[src/rtl/cpu_pkg.sv]
// Shared CPU definitions: read-arbiter FSM states, default AXI IDs and AXI constants.
package cpu_pkg;

    localparam int unsigned ADDR_W     = 32;
    localparam int unsigned DATA_W     = 32;
    localparam int unsigned AXI_ID_W   = 4;
    localparam int unsigned BEAT_CNT_W = 4;

    typedef enum logic [1:0] {
        S_IDLE = 2'd0,
        S_ADDR = 2'd1,
        S_DATA = 2'd2
    } rd_state_t;

    typedef enum logic {
        OWN_I = 1'b0,
        OWN_D = 1'b1
    } owner_t;

    // Refill command latched at grant time
    typedef struct packed {
        owner_t              owner;
        logic [ADDR_W-1:0]   addr;
    } rd_cmd_t;

    localparam logic [AXI_ID_W-1:0] ID_I_DEF   = 4'd0;
    localparam logic [AXI_ID_W-1:0] ID_D_DEF   = 4'd1;
    localparam logic [1:0]          BURST_INCR = 2'b01;
    localparam logic [2:0]          SIZE_4B    = 3'b010;
    localparam logic [1:0]          RESP_OKAY  = 2'b00;

endpackage

[src/rtl/cache_rd_arbiter_rr_arb2.sv]
// Two-way round-robin picker; remembers the last burst owner to break ties.
module rr_arb2
    import cpu_pkg::*;
(
    input  logic       clk,
    input  logic       rstn,
    input  logic [1:0] req,
    input  logic       upd,
    input  owner_t     upd_owner,
    output logic [1:0] grant_c
);

    owner_t last_grant;

    always_ff @(posedge clk or negedge rstn) begin
        if (!rstn) begin
            last_grant <= OWN_I;
        end else if (upd) begin
            last_grant <= upd_owner;
        end
    end

    // On a tie the side that did not own the previous burst wins
    always_comb begin
        grant_c = req;
        if (req == 2'b11) begin
            grant_c = (last_grant == OWN_I) ? 2'b10 : 2'b01;
        end
    end

endmodule

[src/rtl/cache_rd_arbiter.sv]
// Arbitrates ICache/DCache line refills onto one AXI read port and routes beats back.
module cache_rd_arbiter
    import cpu_pkg::*;
#(
    parameter int unsigned         LINE_WORDS = 4,
    parameter logic [AXI_ID_W-1:0] ID_I       = ID_I_DEF,
    parameter logic [AXI_ID_W-1:0] ID_D       = ID_D_DEF
) (
    input  logic                clk,
    input  logic                rstn,
    input  logic                icache_rd_req,
    input  logic [ADDR_W-1:0]   icache_rd_addr,
    output logic                icache_rd_rdy,
    output logic                icache_ret_valid,
    output logic                icache_ret_last,
    output logic [DATA_W-1:0]   icache_ret_data,
    input  logic                dcache_rd_req,
    input  logic [ADDR_W-1:0]   dcache_rd_addr,
    output logic                dcache_rd_rdy,
    output logic                dcache_ret_valid,
    output logic                dcache_ret_last,
    output logic [DATA_W-1:0]   dcache_ret_data,
    output logic [AXI_ID_W-1:0] arid,
    output logic [ADDR_W-1:0]   araddr,
    output logic [7:0]          arlen,
    output logic [2:0]          arsize,
    output logic [1:0]          arburst,
    output logic                arvalid,
    input  logic                arready,
    input  logic [AXI_ID_W-1:0] rid,
    input  logic [DATA_W-1:0]   rdata,
    input  logic [1:0]          rresp,
    input  logic                rlast,
    input  logic                rvalid,
    output logic                rready,
    output logic                rd_err
);

    localparam logic [BEAT_CNT_W-1:0] LAST_BEAT = BEAT_CNT_W'(LINE_WORDS - 1);

    rd_state_t             state;
    rd_state_t             state_nxt;
    rd_cmd_t               cmd_q;
    logic [BEAT_CNT_W-1:0] cnt_q;
    logic [1:0]            grant_c;
    logic                  burst_done_c;
    logic                  beat_bad_c;

    rr_arb2 u_rr_arb2 (
        .clk       (clk),
        .rstn      (rstn),
        .req       ({dcache_rd_req, icache_rd_req}),
        .upd       (burst_done_c),
        .upd_owner (cmd_q.owner),
        .grant_c   (grant_c)
    );

    assign arid            = (cmd_q.owner == OWN_D) ? ID_D : ID_I;
    assign araddr          = cmd_q.addr;
    assign arlen           = 8'(LINE_WORDS - 1);
    assign arsize          = SIZE_4B;
    assign arburst         = BURST_INCR;
    assign icache_ret_data = rdata;
    assign dcache_ret_data = rdata;

    // Any malformed beat: bad response, foreign ID, or rlast not on the final beat
    assign beat_bad_c = (rresp != RESP_OKAY) || (rid != arid) || (rlast != (cnt_q == LAST_BEAT));

    always_ff @(posedge clk or negedge rstn) begin
        if (!rstn) begin
            state <= S_IDLE;
        end else begin
            state <= state_nxt;
        end
    end

    always_comb begin
        state_nxt        = state;
        icache_rd_rdy    = 1'b0;
        dcache_rd_rdy    = 1'b0;
        arvalid          = 1'b0;
        rready           = 1'b0;
        icache_ret_valid = 1'b0;
        icache_ret_last  = 1'b0;
        dcache_ret_valid = 1'b0;
        dcache_ret_last  = 1'b0;
        burst_done_c     = 1'b0;
        case (state)
            S_IDLE: begin
                icache_rd_rdy = grant_c[0];
                dcache_rd_rdy = grant_c[1];
                if (|grant_c) begin
                    state_nxt = S_ADDR;
                end
            end
            S_ADDR: begin
                arvalid = 1'b1;
                if (arready) begin
                    state_nxt = S_DATA;
                end
            end
            S_DATA: begin
                rready = 1'b1;
                if (rvalid) begin
                    icache_ret_valid = (cmd_q.owner == OWN_I);
                    icache_ret_last  = (cmd_q.owner == OWN_I) && rlast;
                    dcache_ret_valid = (cmd_q.owner == OWN_D);
                    dcache_ret_last  = (cmd_q.owner == OWN_D) && rlast;
                    if (rlast) begin
                        state_nxt    = S_IDLE;
                        burst_done_c = 1'b1;
                    end
                end
            end
            default: state_nxt = S_IDLE;
        endcase
    end

    // Command latch, beat counter and sticky error flag
    always_ff @(posedge clk or negedge rstn) begin
        if (!rstn) begin
            cmd_q  <= '0;
            cnt_q  <= '0;
            rd_err <= 1'b0;
        end else begin
            if ((state == S_IDLE) && (|grant_c)) begin
                cmd_q.owner <= grant_c[1] ? OWN_D : OWN_I;
                cmd_q.addr  <= (grant_c[1] ? dcache_rd_addr : icache_rd_addr) & ~32'h3;
            end
            if ((state == S_ADDR) && arready) begin
                cnt_q <= '0;
            end
            if ((state == S_DATA) && rvalid) begin
                cnt_q <= cnt_q + 4'd1;
                if (beat_bad_c) begin
                    rd_err <= 1'b1;
                end
            end
        end
    end

endmodule
[config.mk]
export PLATFORM = asap7
export DESIGN_NAME = cache_rd_arbiter
export DESIGN_NICKNAME = d
export VERILOG_FILES = /design/src/rtl/cpu_pkg.sv /design/src/rtl/cache_rd_arbiter_rr_arb2.sv /design/src/rtl/cache_rd_arbiter.sv
export SDC_FILE = /design/constraint.sdc
export NUM_CORES = 1
export LEC_CHECK = 0
export BUFFER_PORTS_ARGS = -buffer_cell BUFx2_ASAP7_75t_R
export CAP_MARGIN = 20
export CORE_UTILIZATION = 30
export CORNER = TC
export CTS_CLUSTER_SIZE = 14
export DETAILED_ROUTE_END_ITERATION = 6
export HOLD_SLACK_MARGIN = 3.0
export SYNTH_ARGS = -nofsm -noshare
export SYNTH_HDL_FRONTEND = slang
export SYNTH_SLANG_ARGS = --single-unit
[constraint.sdc]
# times in ps, capacitances in fF
create_clock -name clk -period 308 [get_ports clk]
set_input_delay 46.2 -clock clk [delete_from_list [all_inputs] [get_ports clk]]
set_output_delay 46.2 -clock clk [all_outputs]
set_load 5 [all_outputs]
==> results of run 1 <==
[layer usage]
layer | vias up | global-route usage, % | routed length [um]
M3 | 187 | 9.88 | 346
M5 | 18 | 3.09 | 79
M7 | - | 0 | 0
M4 | 149 | 2.51 | 83
M2 | 1425 | 10.6 | 291
M1 | 1020 | - | -
M6 | 0 | 0.214 | 1
[layout by cell type, fill, tap and decap left out, types with 2 or more instances in the layout]
| cell | count |
|---|---|
| TIEHIx1 | 43 |
| DFFASRHQNx1 | 39 |
| AOI21x1 | 31 |
| BUFx2 | 113 |
| BUFx6f | 2 |
| INVx1 | 37 |
| AO21x1 | 3 |
| OR4x1 | 2 |
| NAND2x1 | 33 |
| BUFx8 | 2 |
| BUFx3 | 5 |
| XNOR2x2 | 2 |
| AOI22x1 | 30 |
| NOR2x1 | 5 |
| TIELOx1 | 14 |
| AND3x1 | 7 |
| BUFx4 | 5 |
| AO221x1 | 2 |
| AND2x2 | 6 |
| OR3x1 | 4 |
| INVx2 | 2 |
[where the power goes]
part           switching (uW)  internal (uW)  total [uW]
clock network            48.6           54.2         103
logic                     342            186         529
registers                59.7            256         316
[kinds of logic after synthesis]
logic type      share of synthesized area (%)
xor+xnor                                 1.23
flops                                    37.7
other cells                             0.223
compound gates                           23.0
buf+inv                                  24.7
simple gates                             13.1
[area by class of cell]
class	count	share of cell area (%)
clock buffers	8	2.03
flip-flops and latches	39	32.2
tie cells	57	5.43
well taps	84	5.34
multi-input cells	131	31.9
repair buffers	119	19.4
inverters	39	3.78
[registers in the layout, summed over array words and instances, names as in the netlist]
signal                cells
araddr                   30
rd_err                    1
state                     2
cnt_q                     4
cmd_q                     1
u_rr_arb2.last_grant      1
[stage by stage]
step | hold WS (ps) | cell area, sq um | std cells
floorplan | 25.0 | 41.6 | 363
global placement | 56.6 | 45.0 | 469
detailed placement | 57.0 | 45.0 | 469
CTS | 10.8 | 45.9 | 477
global route | 9.63 | 45.9 | 477
finish | 11.0 | 45.9 | 477
[worst paths after layout]
| check | startpoint | end | slack (ps) |
|---|---|---|---|
| min in group clk | arready | state[0] | 12 |
| max | state[1] | dcache_ret_last | 9 |
| min reg2reg | araddr[2] | araddr[2] | 56 |
| min | rstn | araddr[18] | 11 |
| max in group asynchronous | rstn | araddr[15] | 246 |
| max reg2reg | state[0] | araddr[4] | 48 |
==> metrics.yaml, run 1 <==
run_status: "finished clean"
cts_setup_buffers: 0
r2r_cells: 5
grt_start_max_net_pins: 40
wl_per_cell_um: 1.68
ant_nets: 0
leakage_uw: 0.0287
drive_above_1_share_pct: 35.6
async_flop_share_pct: 100
finalPower_uw: 947
cts_resized: 0
ys_top_cells_by_count: "BUFx2, DFFASRHQNx1, INVx1"
cts_buffers: 5
hold_path_class: "in -> async"
core-area_sq_um: 129
fill_cells: 671
ys_seq_elements: 39
first_pass_iters: 2
die_w_um: 13.4
fin_nets: 501
multi_input_area_sq_um: 14.6
critPathMaxStageDelay_ps: 82
htree_levels: 2
maxCapViolations: 0
slew_headroom_pct: 40.6
synthFlopType: "DFFASRHQNx1"
grt.overflow.total: 0
p_per_area_nw_per_um2: 20600
hpwl_um: 626
cts_tree: "built"
cpMaxStageDelayCell: "DFFASRHQNx1"
clk_transition_reported_paths_ps: 24
worstSkewPairLatency_ps: 56
period_share_pct: 97.2
hold_viol: 0
die_area_sq_um: 180
fin_skew_ps: 3.67
remaining_drc_errors: 0
syn-cell-area_sq_um: 39.2
yosysUniqueCellTypes: 26
crit_chain: "INVx2 > AND3x1 > AND3x1 > BUFx2"
crit_buf_inv: 2
crit_path_max_fanout: 6
wirelength_um: 801
routabilityCongestion: 0.522
setup_viol: 0
fin_setup_tns_ps: 0
cp-end-kind: "primary output"
ir_drop_v: 0.00332
track_usage_pct: 5.29
area_growth_pct: 17.2
required_ps: 262
worst_slack_ps: 8.67
tightest_slew_ps: 190
critPathMostFrequentCell: "AND3x1"
cts_sinks: 39
post-synth-top-area-cell: "DFFASRHQNx1"
portBuffers: 112
synth_top_area_share_pct: 37.7
avgSynthCellArea_sq_um: 0.127
crit_type: "reg -> out"
synth.top_cells.by_area: "DFFASRHQNx1, BUFx2, AOI22x1, AOI21x1, NAND2x1"
fmax_mhz: 3340
io_pins: 231
num_rows: 42
pre_cts_ws_ps: 64.0
period_minus_slack_ps: 299
cts_root_buffer: "BUFx4"
postCtsHoldBufs: 0
syn_inst: 308
ys_warn_count: 1
utilization_pct: 35.5
vias: 2799
start_kind: "flip-flop"
diodes: 0
grt_pass1_wl_um: 1240
drtIter0Drc: 55
synth_seq_area_share_pct: 37.7
worst-path-stages: 4
path_delay_family: "flip-flops"
final-seq-area_sq_um: 14.8
vias_per_cell: 5.87
rsz0062_at_grt: "false"
arrival_ps: 253
start_util_pct: 30.3
die_h_um: 13.4
grt_pass1_vias: 2825
slew_violations: 0
clockBufferDepth: 2
post-synth-top-count-cell: "BUFx2"
(Power assumes the default switching activity.)
==> run 2, diff against run 1 <==
--- a/config.mk
+++ b/config.mk
@@ -7,11 +7,13 @@
 export LEC_CHECK = 0
 export BUFFER_PORTS_ARGS = -buffer_cell BUFx2_ASAP7_75t_R
 export CAP_MARGIN = 20
-export CORE_UTILIZATION = 30
+export CORE_MARGIN = 1.5
+export CORE_UTILIZATION = 33
 export CORNER = TC
 export CTS_CLUSTER_SIZE = 14
 export DETAILED_ROUTE_END_ITERATION = 6
 export HOLD_SLACK_MARGIN = 3.0
+export PLACE_DENSITY = 0.67
 export SYNTH_ARGS = -nofsm -noshare
 export SYNTH_HDL_FRONTEND = slang
 export SYNTH_SLANG_ARGS = --single-unit
==> run 2 against run 1 <==
  * Critical path depth fell by 1
  * Setup slack improved by 7.4 ps
  * Critical path type unchanged
  * Register-to-register slack improved by 5 ps
  * Largest cell class unchanged
  * Combinational power barely moved
  * Clock power rose by 4%
  * Sequential power barely moved
==> metrics.yaml, run 2 (same netlist as run 1, synthesis figures left out) <==
layout_commonest_cell: "BUFx2"
first_pass_iters: 4
run_status: "finished clean"
period_minus_slack_ps: 292
routabilityCongestion: 0.516
fmax_mhz: 3420
setup_viol: 0
ant_nets: 0
final_cell_mix: "BUFx2, TIEHIx1, DFFASRHQNx1, INVx1, NAND2x1"
largest_register_ffs: 30
clk_transition_reported_paths_ps: 25
die_area_sq_um: 193
io_pins: 231
vias_per_cell: 5.89
pre_cts_ws_ps: 53.0
drtIter0Drc: 42
diodes: 0
p_per_area_nw_per_um2: 20800
use_m2_pct: 10.9
leakage_uw: 0.0288
cp-end-kind: "primary output"
hpwl_um: 687
slew_violations: 0
htree_levels: 2
grt_pass1_vias: 2659
wirelength_um: 854
ir_drop_v: 0.00691
crit_type: "reg -> out"
period_share_pct: 94.8
fin_skew_ps: 3.38
core-area_sq_um: 114
tightest_slew_ps: 170
maxCapViolations: 0
area_growth_pct: 16.7
grt_pass1_wl_um: 1320
worstSkewPairLatency_ps: 56
grt_busiest_layer: "M2"
worst_slack_ps: 16.0
m3_usage_pct: 8.73
slew_headroom_pct: 47.0
placed_cells: 461
hold_path_class: "in -> reg"
grt_start_max_net_pins: 40
fin_hold_ws_ps: 11.0
drive_above_1_share_pct: 35.7
hold_viol: 0
required_ps: 262
crit_path_max_fanout: 10
remaining_drc_errors: 0
cts_buffers: 5
wl_per_cell_um: 1.82
arrival_ps: 246
vias: 2770
fin_nets: 500
use_m4_pct: 2.64
track_usage_pct: 5.20
clockBufferDepth: 2
start_util_pct: 34.3
cts_tree: "built"
fill_cells: 592
portBuffers: 112
die_w_um: 13.9
multi_input_area_sq_um: 14.6
die_h_um: 13.9
rsz0062_at_grt: "false"
utilization_pct: 40.0
cts_sinks: 39
grt.overflow.total: 0
fin_cells: 470
cts_root_buffer: "BUFx4"
start_kind: "flip-flop"
num_rows: 39
final-seq-area_sq_um: 14.8
fin_setup_tns_ps: 0
[run 2: path summary, 6_finish.rpt]
check | slack (ps) | start | endpoint | cells past startpoint
min in group asynchronous | 19 | rstn | araddr[12] | 1
max in group asynchronous | 255 | rstn | cnt_q[0] | 1
worst min-delay path | 11 | icache_rd_addr[15] | araddr[15] | 3
worst min register to register | 56 | araddr[7] | araddr[7] | 1
worst max register to register | 53 | state[0] | araddr[4] | 5
worst max-delay path | 16 | state[0] | dcache_ret_last | 3
[run 2: per-layer routing]
| metal | routed length, um | share of wire, % |
|---|---|---|
| M2 | 298 | 35 |
| M3 | 347 | 41 |
| M4 | 103 | 12 |
| M5 | 104 | 12 |
| M6 | 1 | 0.12 |
| M7 | 0 | 0 |
[run 2: final cells by class]
class                           instances  area share [%]
Multi-Input combinational cell        131            32.0
Tap cell                               78            4.97
Clock inverter                          1           0.159
Tie cell                               57            5.45
Inverter                               39            3.79
Timing Repair Buffer                  118            19.4
Clock buffer                            7            1.94
Sequential cell                        39            32.3
[run 2: report_power, final]
group / internal [uW] / total (uW) / switching, uW
Clock: 55.1 / 107 / 51.4
Combinational: 188 / 532 / 344
Sequential: 256 / 314 / 57.7
[run 2: critical path, cell delays in order (launching register included)]
cell and delay [ps]:
DFFASRHQNx1 80, AND3x2 52, AND3x1 28, BUFx2 28
[run 2: metrics by stage]
step                      power [uW]  instance area [sq um]
final                            952                   45.8
after global routing             994                   45.8
after global placement           849                   44.7
after CTS                        962                   45.7
after floorplan                  802                   41.6
after detailed placement         854                   44.7
[run 2: what timing repair did]
action | in CTS | in global routing
setup endpoints to repair | 3 | 3
hold buffers | 0 | 0
gates cloned | 0 | 0
setup buffers | 1 | 0
pin swaps | 0 | 0
resized for setup | 0 | 1
